[src/rtl/score_pkg.sv]
// Shared types and helpers for the BCD score counter: digit type, add/sub mode
// and the nibble clamp used on every externally supplied BCD value.
package score_pkg;

  localparam logic [3:0] BCD_MAX_DIGIT = 4'd9;

  typedef logic [3:0] bcd_digit_t;

  typedef enum logic {
    OP_ADD = 1'b0,
    OP_SUB = 1'b1
  } bcd_op_e;

  function automatic bcd_digit_t clamp_digit(input logic [3:0] v);
    return (v > BCD_MAX_DIGIT) ? BCD_MAX_DIGIT : v;
  endfunction

endpackage

[src/rtl/bcd_digit_cell.sv]
// One BCD digit of the score ripple chain: adds or subtracts an operand (0-9)
// plus a carry/borrow, producing the next digit and carry/borrow out.
module bcd_digit_cell
  import score_pkg::*;
(
  input  bcd_digit_t digit_i,
  input  bcd_op_e    op_i,
  input  bcd_digit_t operand_i,
  input  logic       cin_i,
  output bcd_digit_t digit_o,
  output logic       cout_o
);

  logic [4:0] sum;
  logic [4:0] diff;

  // NOTE: combinational blocks use blocking '=' so later statements see the
  // values computed earlier in the same evaluation.
  always_comb begin
    sum  = {1'b0, digit_i} + {1'b0, operand_i} + {4'b0000, cin_i};
    diff = {1'b0, digit_i} - {1'b0, operand_i} - {4'b0000, cin_i};
    // NOTE: every output gets a default before the branches so no path can
    // leave it unassigned and infer a latch.
    digit_o = digit_i;
    cout_o  = 1'b0;
    if (op_i == OP_ADD) begin
      if (sum > 5'd9) begin
        digit_o = sum[3:0] - 4'd10;
        cout_o  = 1'b1;
      end else begin
        digit_o = sum[3:0];
      end
    end else begin
      if (diff[4]) begin
        // Range is -10..-1 here; adding ten modulo 16 restores the digit.
        digit_o = diff[3:0] + 4'd10;
        cout_o  = 1'b1;
      end else begin
        digit_o = diff[3:0];
      end
    end
  end

endmodule

[src/rtl/bcd_score_counter.sv]
// N-digit BCD score register with multi-point add/penalty per cycle, zero floor,
// saturate-or-wrap at the top, and a session high-score tracker.
module bcd_score_counter
  import score_pkg::*;
#(
  parameter int DIGITS   = 2,
  parameter bit SATURATE = 1'b1
) (
  input  logic                clk,
  input  logic                rst_n,
  input  logic                add_en,
  input  logic [3:0]          add_amt,
  input  logic                sub_en,
  input  logic [3:0]          sub_amt,
  input  logic                pb_clear_op,
  input  logic [4*DIGITS-1:0] init_value,
  output logic [4*DIGITS-1:0] score,
  output logic [4*DIGITS-1:0] high_score,
  output logic                ovf,
  output logic                udf,
  output logic                new_high
);

  localparam int W = 4 * DIGITS;
  localparam logic [W-1:0] ALL_NINES = {DIGITS{BCD_MAX_DIGIT}};

  logic [W-1:0] score_q, score_d;
  logic [W-1:0] high_q, high_d;
  logic         ovf_q, ovf_d;
  logic         udf_q, udf_d;
  logic         new_high_q, new_high_d;

  bcd_digit_t   add_eff, sub_eff, mag;
  bcd_op_e      op;
  logic         net_zero;
  logic [W-1:0] arith_sum;
  logic [DIGITS:0] chain;
  logic         score_gt;

  // Net amount as a sign (op) and magnitude; only digit 0 sees the magnitude.
  always_comb begin
    add_eff  = add_en ? clamp_digit(add_amt) : 4'd0;
    sub_eff  = sub_en ? clamp_digit(sub_amt) : 4'd0;
    net_zero = (add_eff == sub_eff);
    op       = (sub_eff > add_eff) ? OP_SUB : OP_ADD;
    mag      = (sub_eff > add_eff) ? (sub_eff - add_eff) : (add_eff - sub_eff);
  end

  assign chain[0] = 1'b0;

  for (genvar k = 0; k < DIGITS; k++) begin : g_digit
    bcd_digit_t operand;
    if (k == 0) begin : g_lsd
      assign operand = mag;
    end else begin : g_upper
      assign operand = 4'd0;
    end

    bcd_digit_cell u_cell (
      .digit_i   (score_q[4*k +: 4]),
      .op_i      (op),
      .operand_i (operand),
      .cin_i     (chain[k]),
      .digit_o   (arith_sum[4*k +: 4]),
      .cout_o    (chain[k+1])
    );
  end

  always_comb begin
    score_d = score_q;
    ovf_d   = 1'b0;
    udf_d   = 1'b0;
    if (pb_clear_op) begin
      for (int k = 0; k < DIGITS; k++) begin
        score_d[4*k +: 4] = clamp_digit(init_value[4*k +: 4]);
      end
    end else if (!net_zero) begin
      if (chain[DIGITS] && op == OP_ADD) begin
        ovf_d   = 1'b1;
        score_d = SATURATE ? ALL_NINES : arith_sum;
      end else if (chain[DIGITS]) begin
        udf_d   = 1'b1;
        score_d = '0;
      end else begin
        score_d = arith_sum;
      end
    end
  end

  // Most-significant differing digit decides the BCD magnitude comparison.
  always_comb begin
    logic decided;
    decided  = 1'b0;
    score_gt = 1'b0;
    for (int k = DIGITS - 1; k >= 0; k--) begin
      if (!decided && (score_q[4*k +: 4] != high_q[4*k +: 4])) begin
        decided  = 1'b1;
        score_gt = (score_q[4*k +: 4] > high_q[4*k +: 4]);
      end
    end
    high_d     = score_gt ? score_q : high_q;
    new_high_d = score_gt;
  end

  // NOTE: registers use non-blocking '<=' so all state updates on an edge
  // read pre-edge values, independent of statement order.
  always_ff @(posedge clk or negedge rst_n) begin
    if (!rst_n) begin
      score_q    <= '0;
      high_q     <= '0;
      ovf_q      <= 1'b0;
      udf_q      <= 1'b0;
      new_high_q <= 1'b0;
    end else begin
      score_q    <= score_d;
      high_q     <= high_d;
      ovf_q      <= ovf_d;
      udf_q      <= udf_d;
      new_high_q <= new_high_d;
    end
  end

  assign score      = score_q;
  assign high_score = high_q;
  assign ovf        = ovf_q;
  assign udf        = udf_q;
  assign new_high   = new_high_q;

endmodule
[config.mk]
export PLATFORM = ihp-sg13g2
export DESIGN_NAME = bcd_score_counter
export DESIGN_NICKNAME = d
export VERILOG_FILES = /design/src/rtl/score_pkg.sv /design/src/rtl/bcd_digit_cell.sv /design/src/rtl/bcd_score_counter.sv
export SDC_FILE = /design/constraint.sdc
export NUM_CORES = 1
export LEC_CHECK = 0
export ABC_AREA = 0
export BUFFER_PORTS_ARGS = -buffer_cell sg13g2_buf_2
export CAP_MARGIN = 20
export CORE_AREA = 18 18 114 108
export DETAILED_ROUTE_END_ITERATION = 16
export DIE_AREA = 0 0 132 126
export HOLD_SLACK_MARGIN = 0.12
export PLACE_DENSITY_LB_ADDON = 0.25
export SLEW_MARGIN = 10
export SYNTH_ARGS = -nofsm -noshare
export SYNTH_HDL_FRONTEND = slang
export SYNTH_SLANG_ARGS = --single-unit
[constraint.sdc]
create_clock -name clk -period 2.97 [get_ports clk]
set_input_delay 0.297 -clock clk [delete_from_list [all_inputs] [get_ports clk]]
set_output_delay 0.297 -clock clk [all_outputs]
set_load 0.02 [all_outputs]
==> impl_metrics.tcl, run 1 <==
set metrics [dict create \
    htreeDepth 2 \
    crit_top_cell "o21ai_1" \
    vias 3402 \
    r2r-end "score[6]" \
    synth.distinct_cells 32 \
    routed-wl-metal4_um 595 \
    final-hold-violation-count 0 \
    avgRoutedWirePerCell_um 25.0 \
    fin_util_pct 62.6 \
    cts_buffer_depth 2 \
    clkLatencyLatePin_ps 190 \
    nets 491 \
    cp.required_ps 3030 \
    yosys.area.top_type "dfrbpq_1" \
    finalClockSkew_ps 5.01 \
    slowest_delay_ps 340 \
    num_tap_cells 0 \
    synth_nets 457 \
    grt_max_degree 9 \
    hold_class "in -> reg" \
    setup_tns_ps 0 \
    drive_gt1_share_pct 10.7 \
    setup_viol 0 \
    ys_top_cells_by_area "dfrbpq_1, o21ai_1, nand2_1, a21oi_1, nor2_1" \
    grt_pass1_vias 3214 \
    swShare_pct 46.0 \
    critical_path.max_fanout 8 \
    antenna_found_initial 0 \
    wl_um 11700 \
    cellLeakagePower_nw 214 \
    die_area_um2 16600 \
    pwr-share-seq_pct 33.0 \
    ys_warn_count 1 \
    power.density_nw_per_um2 314 \
    synth.avg_cell_area_um2 11.3 \
    tritoncts "done" \
    placeableCoreArea_um2 8300 \
    wl_metal2_um 5460 \
    fill_cells 473 \
    boundaryPins 40 \
    crit_path_end_kind "register" \
    drt_first_pass_iters 4 \
    ctsResizeCount 0 \
    max_slew_margin_pct 85.8 \
    max_freq_ghz 0.360 \
    synth_top_area_share_pct 18.8 \
    pwr-share-comb_pct 59.7 \
    cts.clk_slew.worst_paths_ps 40 \
    rr_worst_depth 11 \
    endpoint "score[6]" \
    rr_startpoint "score[0]" \
    start_kind "primary input" \
    grt_overflow 0 \
    status "finished clean" \
    cpMaxStageDelayCell "nand3b_1" \
    ant_nets 0 \
    n_antenna_cell 0 \
    cap_violations 0 \
    grt.total_usage_pct 9.60 \
    fin_crit_ps 2780 \
    gp_congestion 0.509 \
    busiest_layer "Metal2" \
    gr-usage-metal2_pct 23.6 \
    fin_crit_sh_pct 93.6 \
    grt_util_metal3_pct 15.8 \
    drv_fanout 0 \
    place_hpwl_um 9500 \
    critical_path.cell_chain "buf_2 -> nand3b_1 -> nor3_2 -> or2_1 -> nand3_1 -> a22oi_1 -> o21ai_1 -> xnor2_1 -> a21oi_1 -> nor3_1 -> o21ai_1 -> mux2_1 -> o21ai_1" \
    setup.worst_path.start "sub_amt[3]" \
    arrival_ps 2840 \
    dieHeight_um 126 \
    worstMarginPinSlew_ps 355 \
    cts_buffers 5 \
    ys_seq_area_share_pct 18.8 \
    grt_pass1_wl_um 19000 \
    die_width_um 132 \
    path_class "in -> reg" \
    worst-r2r-setup-slack_ps 710 \
    drv_slew 0 \
    clkSinkCount 19 \
    grt_use_metal4_pct 0.0289 \
    rows 23 \
    port_buffers 39 \
    hold_buffers 0 \
    post-cts-setup-buffers 0 \
    wl_metal3_um 5630 \
    p_clk_share_pct 7.4 \
    drc 0 \
    syn_area_um2 4940 \
    avgViaCountPerCell 7.25 \
    areaGrowthSynthToFinish_pct 5.22 \
    ys_seq_elements 19 \
    drt-initial-drc-count 238 \
    ir_drop_v 0.0172 \
    start_util_pct 59.5 \
    p_sw_mw 0.749 \
    intPower_mw 0.880 \
    rsz0062_at_grt "no" \
    cts_root_buffer "buf_4" \
    syn_inst 436 \
]
-- how the worst min path moves through the flow --
stage	startpoint	to	slack, ps	cells past startpoint
final	init_value[7]	score[7]	290	3
after global routing	rst_n	high_score[1]	290	1
after CTS	init_value[7]	score[7]	290	3
after detailed placement	high_score[0]	high_score[0]	300	2
after global placement	high_score[4]	high_score[4]	290	2
after floorplan	high_score[0]	high_score[0]	330	2
-- synthesized netlist by cell type --
cell type   n
nor4_2      2
a221oi_1   15
nor4_1      9
nor3_2      2
nand3_1    18
dfrbpq_1   19
xnor2_1     8
or4_1       5
inv_1      17
and3_1      2
buf_1      24
a21o_1     13
buf_4       3
nand2b_1    7
o21ai_1    59
mux2_1      5
a21oi_1    35
nand4_1    20
nand3b_1    2
nor2_1     43
a21oi_2     2
or2_1       9
and4_1      5
xor2_1      2
nor3_1     16
and2_1     10
nand2_1    50
nor2b_1     3
a22oi_1    17
buf_2       9
or3_1       2
buf_8       3
-- logic make-up after synthesis --
| kind of cell | Yosys count | share of synthesized area (%) |
|---|---|---|
| buf+inv | 56 | 9.37 |
| simple gates | 205 | 37.7 |
| xor+xnor | 10 | 2.94 |
| compound gates | 141 | 29.3 |
| flops | 19 | 18.8 |
| mux | 5 | 1.84 |
-- sequential cells by signal (all words and copies together), names as in the netlist --
| signal | count |
|---|---|
| new_high | 1 |
| udf | 1 |
| score | 8 |
| high_score | 8 |
| ovf | 1 |
-- power groups by stage --
stage | Combinational (mW) | Clock [mW] | Sequential [mW]
after CTS | 0.949 | 0.121 | 0.538
final | 0.972 | 0.120 | 0.537
after global routing | 1.07 | 0.133 | 0.547
after detailed placement | 0.944 | 0 | 0.541
after global placement | 0.924 | 0 | 0.541
after floorplan | 0.674 | 0 | 0.561
-- stage by stage --
step	instance area, µm²	total power, mW	hold slack (ps)	setup slack (ps)	cells
6_report	5200	1.63	289	191	469
5_1_grt	5200	1.75	285	0.242	469
4_1_cts	5200	1.61	286	300	469
3_5_place_dp	5120	1.48	295	110	463
3_3_place_gp	5120	1.47	289	158	463
2_1_floorplan	4940	1.23	329	677	436
-- layer usage --
layer	vias up	share of wire, %
Metal5	-	0.17
Metal4	5	5.1
Metal3	178	48
Metal2	1556	47
Metal1	1663	-
-- critical path: cells and delay by family --
| kind | cells | cell delay [ps] |
|---|---|---|
| compound gates | 5 | 760 |
| xor+xnor | 1 | 310 |
| buf+inv | 1 | 90 |
| mux | 1 | 140 |
| simple gates | 5 | 1250 |
-- layout make-up --
class	instances	area [µm²]	share of cell area, %
clock buffers	5	72.6	1.40
clock inverters	1	5.44	0.105
flip-flops and latches	19	931	17.9
inverters	17	92.5	1.78
multi-input cells	361	3550	68.2
repair buffers	66	550	10.6
-- cells in the final DEF (no fill, tap or decap), types with 10 or more instances in the layout --
cell / synthesis / final
nor2_1: 43 / 43
buf_1: 24 / 27
a221oi_1: 15 / 15
a22oi_1: 17 / 17
nand4_1: 20 / 20
dfrbpq_1: 19 / 19
a21o_1: 13 / 13
buf_2: 9 / 39
nor3_1: 16 / 16
and2_1: 10 / 10
nand2_1: 50 / 50
inv_1: 17 / 18
o21ai_1: 59 / 59
nand3_1: 18 / 18
a21oi_1: 35 / 35
Note: power is estimated with default switching activity, not from simulation.
==> run 2: changes to the inputs <==
--- a/config.mk
+++ b/config.mk
@@ -6,7 +6,7 @@
 export NUM_CORES = 1
 export LEC_CHECK = 0
 export ABC_AREA = 0
-export BUFFER_PORTS_ARGS = -buffer_cell sg13g2_buf_2
+export BUFFER_PORTS_ARGS = -buffer_cell sg13g2_buf_4
 export CAP_MARGIN = 20
 export CORE_AREA = 18 18 114 108
 export DETAILED_ROUTE_END_ITERATION = 16
==> run 2 against run 1 <==
Sequential share of layout area fell by 0.70 points; non-clock buffer count stayed put; critical path depth unchanged; register-to-register slack gained 70 ps; routed wire length shrank 0.80%; total power up 2.6%; count of clock-buffer cells in the layout unchanged; first-iteration DRC count shrank 14%.
==> impl_metrics.tcl, run 2 (same netlist as run 1, synthesis figures left out) <==
set metrics [dict create \
    fin_hold_ws_ps 288 \
    worst_slack_ps 419 \
    finalClockSkew_ps 2.23 \
    n_antenna_cell 0 \
    gp_congestion 0.506 \
    dp_cells 463 \
    grt_pass1_wl_um 18900 \
    avgRoutedWirePerCell_um 24.8 \
    hold_buffers 0 \
    fin_util_pct 65.1 \
    fin_area_um2 5410 \
    cts_buffer_depth 2 \
    drc 0 \
    port_buffers 39 \
    crit_top_cell "nand4_1" \
    rsz0062_at_grt "no" \
    ctsResizeCount 0 \
    path_delay_family "simple AND/OR/NAND/NOR gates" \
    cellLeakagePower_nw 209 \
    tritoncts "done" \
    nets 491 \
    arrival_ps 2610 \
    drive_gt1_share_pct 10.7 \
    power.density_nw_per_um2 309 \
    ant_nets 0 \
    status "finished clean" \
    rows 23 \
    critical_path.cell_chain "buf_4 -> nor3_1 -> or2_1 -> nand3_1 -> nand4_1 -> nand4_1 -> o21ai_1 -> nand4_1 -> a21oi_1 -> or3_1 -> a21o_1 -> mux2_1 -> o21ai_1" \
    critical_path.max_fanout 8 \
    antenna_found_initial 0 \
    cpMaxStageDelayCell "o21ai_1" \
    grt_overflow 0 \
    wl_um 11600 \
    drt-initial-drc-count 205 \
    final-hold-violation-count 0 \
    dpl_cell_area_um2 5330 \
    layout_commonest_cell "o21ai_1" \
    max_freq_ghz 0.392 \
    cts.clk_slew.worst_paths_ps 40 \
    num_tap_cells 0 \
    avgViaCountPerCell 7.13 \
    setup_tns_ps 0 \
    slowest_delay_ps 290 \
    seqCellArea_um2 931 \
    placeableCoreArea_um2 8300 \
    grt_max_degree 9 \
    cts_root_buffer "buf_4" \
    setup_viol 0 \
    die_width_um 132 \
    cts_buffers 5 \
    max_slew_margin_pct 87.3 \
    post-cts-setup-buffers 0 \
    cp_num_buf_inv 1 \
    cap_violations 0 \
    place_ws_ps 302 \
    multi_input_area_um2 3550 \
    drv_fanout 0 \
    die_area_um2 16600 \
    boundaryPins 40 \
    start_kind "primary input" \
    clkSinkCount 19 \
    worstMarginPinSlew_ps 318 \
    fill_cells 452 \
    power_mw 1.67 \
    dieHeight_um 126 \
    path_class "in -> reg" \
    htreeDepth 2 \
    clkLatencyLatePin_ps 190 \
    ir_drop_v 0.00291 \
    fin_crit_ps 2550 \
    fin_crit_sh_pct 85.9 \
    place_hpwl_um 9520 \
    grt.total_usage_pct 9.52 \
    areaGrowthSynthToFinish_pct 9.52 \
    final_cells 469 \
    drv_slew 0 \
    drt_first_pass_iters 4 \
    start_util_pct 59.5 \
    vias 3345 \
    hold_class "in -> reg" \
    grt_pass1_vias 3202 \
    final_cell_mix "o21ai_1, nand2_1, buf_4" \
    cp.required_ps 3030 \
    crit_path_end_kind "register" \
]
run 2: cell count changes in the layout (fill, tap and decap cells not counted):
cell   delta
buf_2    -39
buf_4    +39
run 2: power breakdown:
part	switching [mW]	internal (mW)	total, mW
Sequential	0.0704	0.469	0.540
Clock	0.0550	0.0628	0.118
Combinational	0.624	0.390	1.01
run 2: cell type report:
class,instances,share of cell area (%)
sequential,19,17.2
multi-input combinational,361,65.5
inverter,17,1.71
clock inverter,1,0.101
timing repair buffer,66,14.1
clock buffer,5,1.34
run 2: worst paths after layout:
kind	start	endpoint	slack [ps]	depth (start not counted)
worst max-delay path	add_amt[2]	score[6]	420	13
worst min-delay path	pb_clear_op	udf	290	2
worst max register to register	score[0]	score[6]	780	10
worst min register to register	high_score[0]	high_score[0]	320	2
max in group asynchronous	rst_n	score[7]	2190	3
min in group asynchronous	rst_n	score[2]	330	1
run 2: per-layer routing:
metal   up-vias  routed length [µm]  track usage (%)
Metal5        -                  27                0
Metal4        6                 463           0.0289
Metal3      137                5690             15.9
Metal2     1540                5430             23.0
Metal1     1662                   -                -
==> run 3: changes to the inputs <==
==> constraint.sdc (replaced) <==
create_clock -name clk -period 2.75 [get_ports clk]
set_input_delay 0.275 -clock clk [delete_from_list [all_inputs] [get_ports clk]]
set_output_delay 0.275 -clock clk [all_outputs]
set_load 0.02 [all_outputs]
==> run 3 against run 2 <==
Via count is 2.7% higher; sequential cell count is the same; sequential share of layout area shrank 0.26 points; total power is 9.8% higher; clock skew increased by 2.6 ps; clock power increased by 8%; sequential power increased by 8.7%; final cell count is 2.3% higher; combinational power grew 11%.
==> impl_metrics.tcl, run 3 (same netlist as run 1, synthesis figures left out) <==
set metrics [dict create \
    hold_class "in -> reg" \
    rsz0062_at_grt "no" \
    cellLeakagePower_nw 201 \
    ant_nets 0 \
    ir_drop_v 0.00414 \
    power_mw 1.83 \
    grt.total_usage_pct 9.78 \
    cts_buffer_depth 2 \
    fill_cells 464 \
    hold_buffers 0 \
    fin_hold_ws_ps 263 \
    drv_fanout 0 \
    cts_root_buffer "buf_4" \
    pwr-share-seq_pct 32.0 \
    cp.required_ps 2820 \
    num_tap_cells 0 \
    start_kind "primary input" \
    placeableCoreArea_um2 8300 \
    dp_cells 474 \
    max_slew_margin_pct 86.9 \
    place_ws_ps 61.2 \
    clkLatencyLatePin_ps 180 \
    crit_path_end_kind "register" \
    worst_slack_ps 163 \
    swShare_pct 45.2 \
    path_class "in -> reg" \
    fin_crit_sh_pct 94.1 \
    dieHeight_um 126 \
    tritoncts "done" \
    critical_path.max_fanout 8 \
    rows 23 \
    grt_pass1_wl_um 19200 \
    setup_tns_ps 0 \
    die_area_um2 16600 \
    place_hpwl_um 9920 \
    gp_congestion 0.558 \
    final_cell_mix "o21ai_1, nand2_1, buf_4" \
    grt_overflow 0 \
    dpl_cell_area_um2 5410 \
    wl_um 12100 \
    die_width_um 132 \
    layout_commonest_cell "o21ai_1" \
    arrival_ps 2650 \
    grt_max_degree 9 \
    htreeDepth 2 \
    drv_slew 0 \
    cap_violations 0 \
    areaGrowthSynthToFinish_pct 11.2 \
    drt-initial-drc-count 245 \
    final_cells 480 \
    setup_viol 0 \
    power.density_nw_per_um2 334 \
    vias 3435 \
    start_util_pct 59.5 \
    drc 0 \
    boundaryPins 40 \
    cts_buffers 5 \
    n_antenna_cell 0 \
    max_freq_ghz 0.387 \
    final-hold-violation-count 0 \
    status "finished clean" \
    drive_gt1_share_pct 10.8 \
    cts.clk_slew.worst_paths_ps 40 \
    nets 502 \
    drt_first_pass_iters 4 \
    avgViaCountPerCell 7.16 \
    antenna_found_initial 0 \
    avgRoutedWirePerCell_um 25.2 \
    p_clk_share_pct 7.0 \
    ctsResizeCount 0 \
    port_buffers 39 \
    worstMarginPinSlew_ps 327 \
    clkSinkCount 19 \
    fin_crit_ps 2590 \
    finalClockSkew_ps 4.82 \
    fin_util_pct 66.1 \
    p_sw_mw 0.829 \
    post-cts-setup-buffers 0 \
    pwr-share-comb_pct 61.0 \
    intPower_mw 1.01 \
    grt_pass1_vias 3222 \
    fin_area_um2 5490 \
]
## run 3: changes by cell type in the layout (fill, tap and decap cells not counted)
cell / before / now
buf_1: 27 / 36
buf_2: 0 / 2
## run 3: power groups by stage
stage | sequential, mW | clock, mW | combinational [mW]
floorplan | 0.606 | 0 | 0.728
global placement | 0.589 | 0 | 1.07
detailed placement | 0.590 | 0 | 1.09
CTS | 0.586 | 0.130 | 1.09
global route | 0.598 | 0.141 | 1.21
finish | 0.587 | 0.128 | 1.12
## run 3: worst paths after layout
| path | cells past startpoint | from | slack, ps | end |
|---|---|---|---|---|
| max in group asynchronous | 3 | rst_n | 1930 | score[0] |
| hold / removal | 2 | pb_clear_op | 260 | udf |
| min in group asynchronous | 1 | rst_n | 290 | high_score[3] |
| setup / recovery | 15 | add_amt[3] | 160 | score[5] |
| setup reg to reg | 10 | score[0] | 580 | score[1] |
| hold reg to reg | 2 | high_score[0] | 300 | high_score[0] |
## run 3: worst max-delay path, cell delays in order
cell and delay [ps]:
buf_4 80, nand3b_1 260, nor4_1 360, o21ai_1 130
nand4_1 70, a22oi_1 80, o21ai_1 170, buf_1 200
buf_1 190, and2_1 200, a21oi_2 70, o21ai_1 250
o21ai_1 120, a221oi_1 110, o21ai_1 90
## run 3: final cells by class
| cell class | instances | area [µm²] | area share, % |
|---|---|---|---|
| timing repair buffer | 77 | 846 | 15.4 |
| clock inverter | 1 | 5.44 | 0.0991 |
| clock buffer | 5 | 72.6 | 1.32 |
| sequential | 19 | 931 | 16.9 |
| inverter | 17 | 92.5 | 1.68 |
| multi-input combinational | 361 | 3550 | 64.6 |
## run 3: layer usage
metal	vias up	share of wire (%)	wire [µm]	global-route usage [%]
Metal5	-	0.47	57	0.0216
Metal4	8	5.2	632	0.116
Metal3	166	48	5820	16.5
Metal2	1574	46	5560	23.3
Metal1	1687	-	-	-
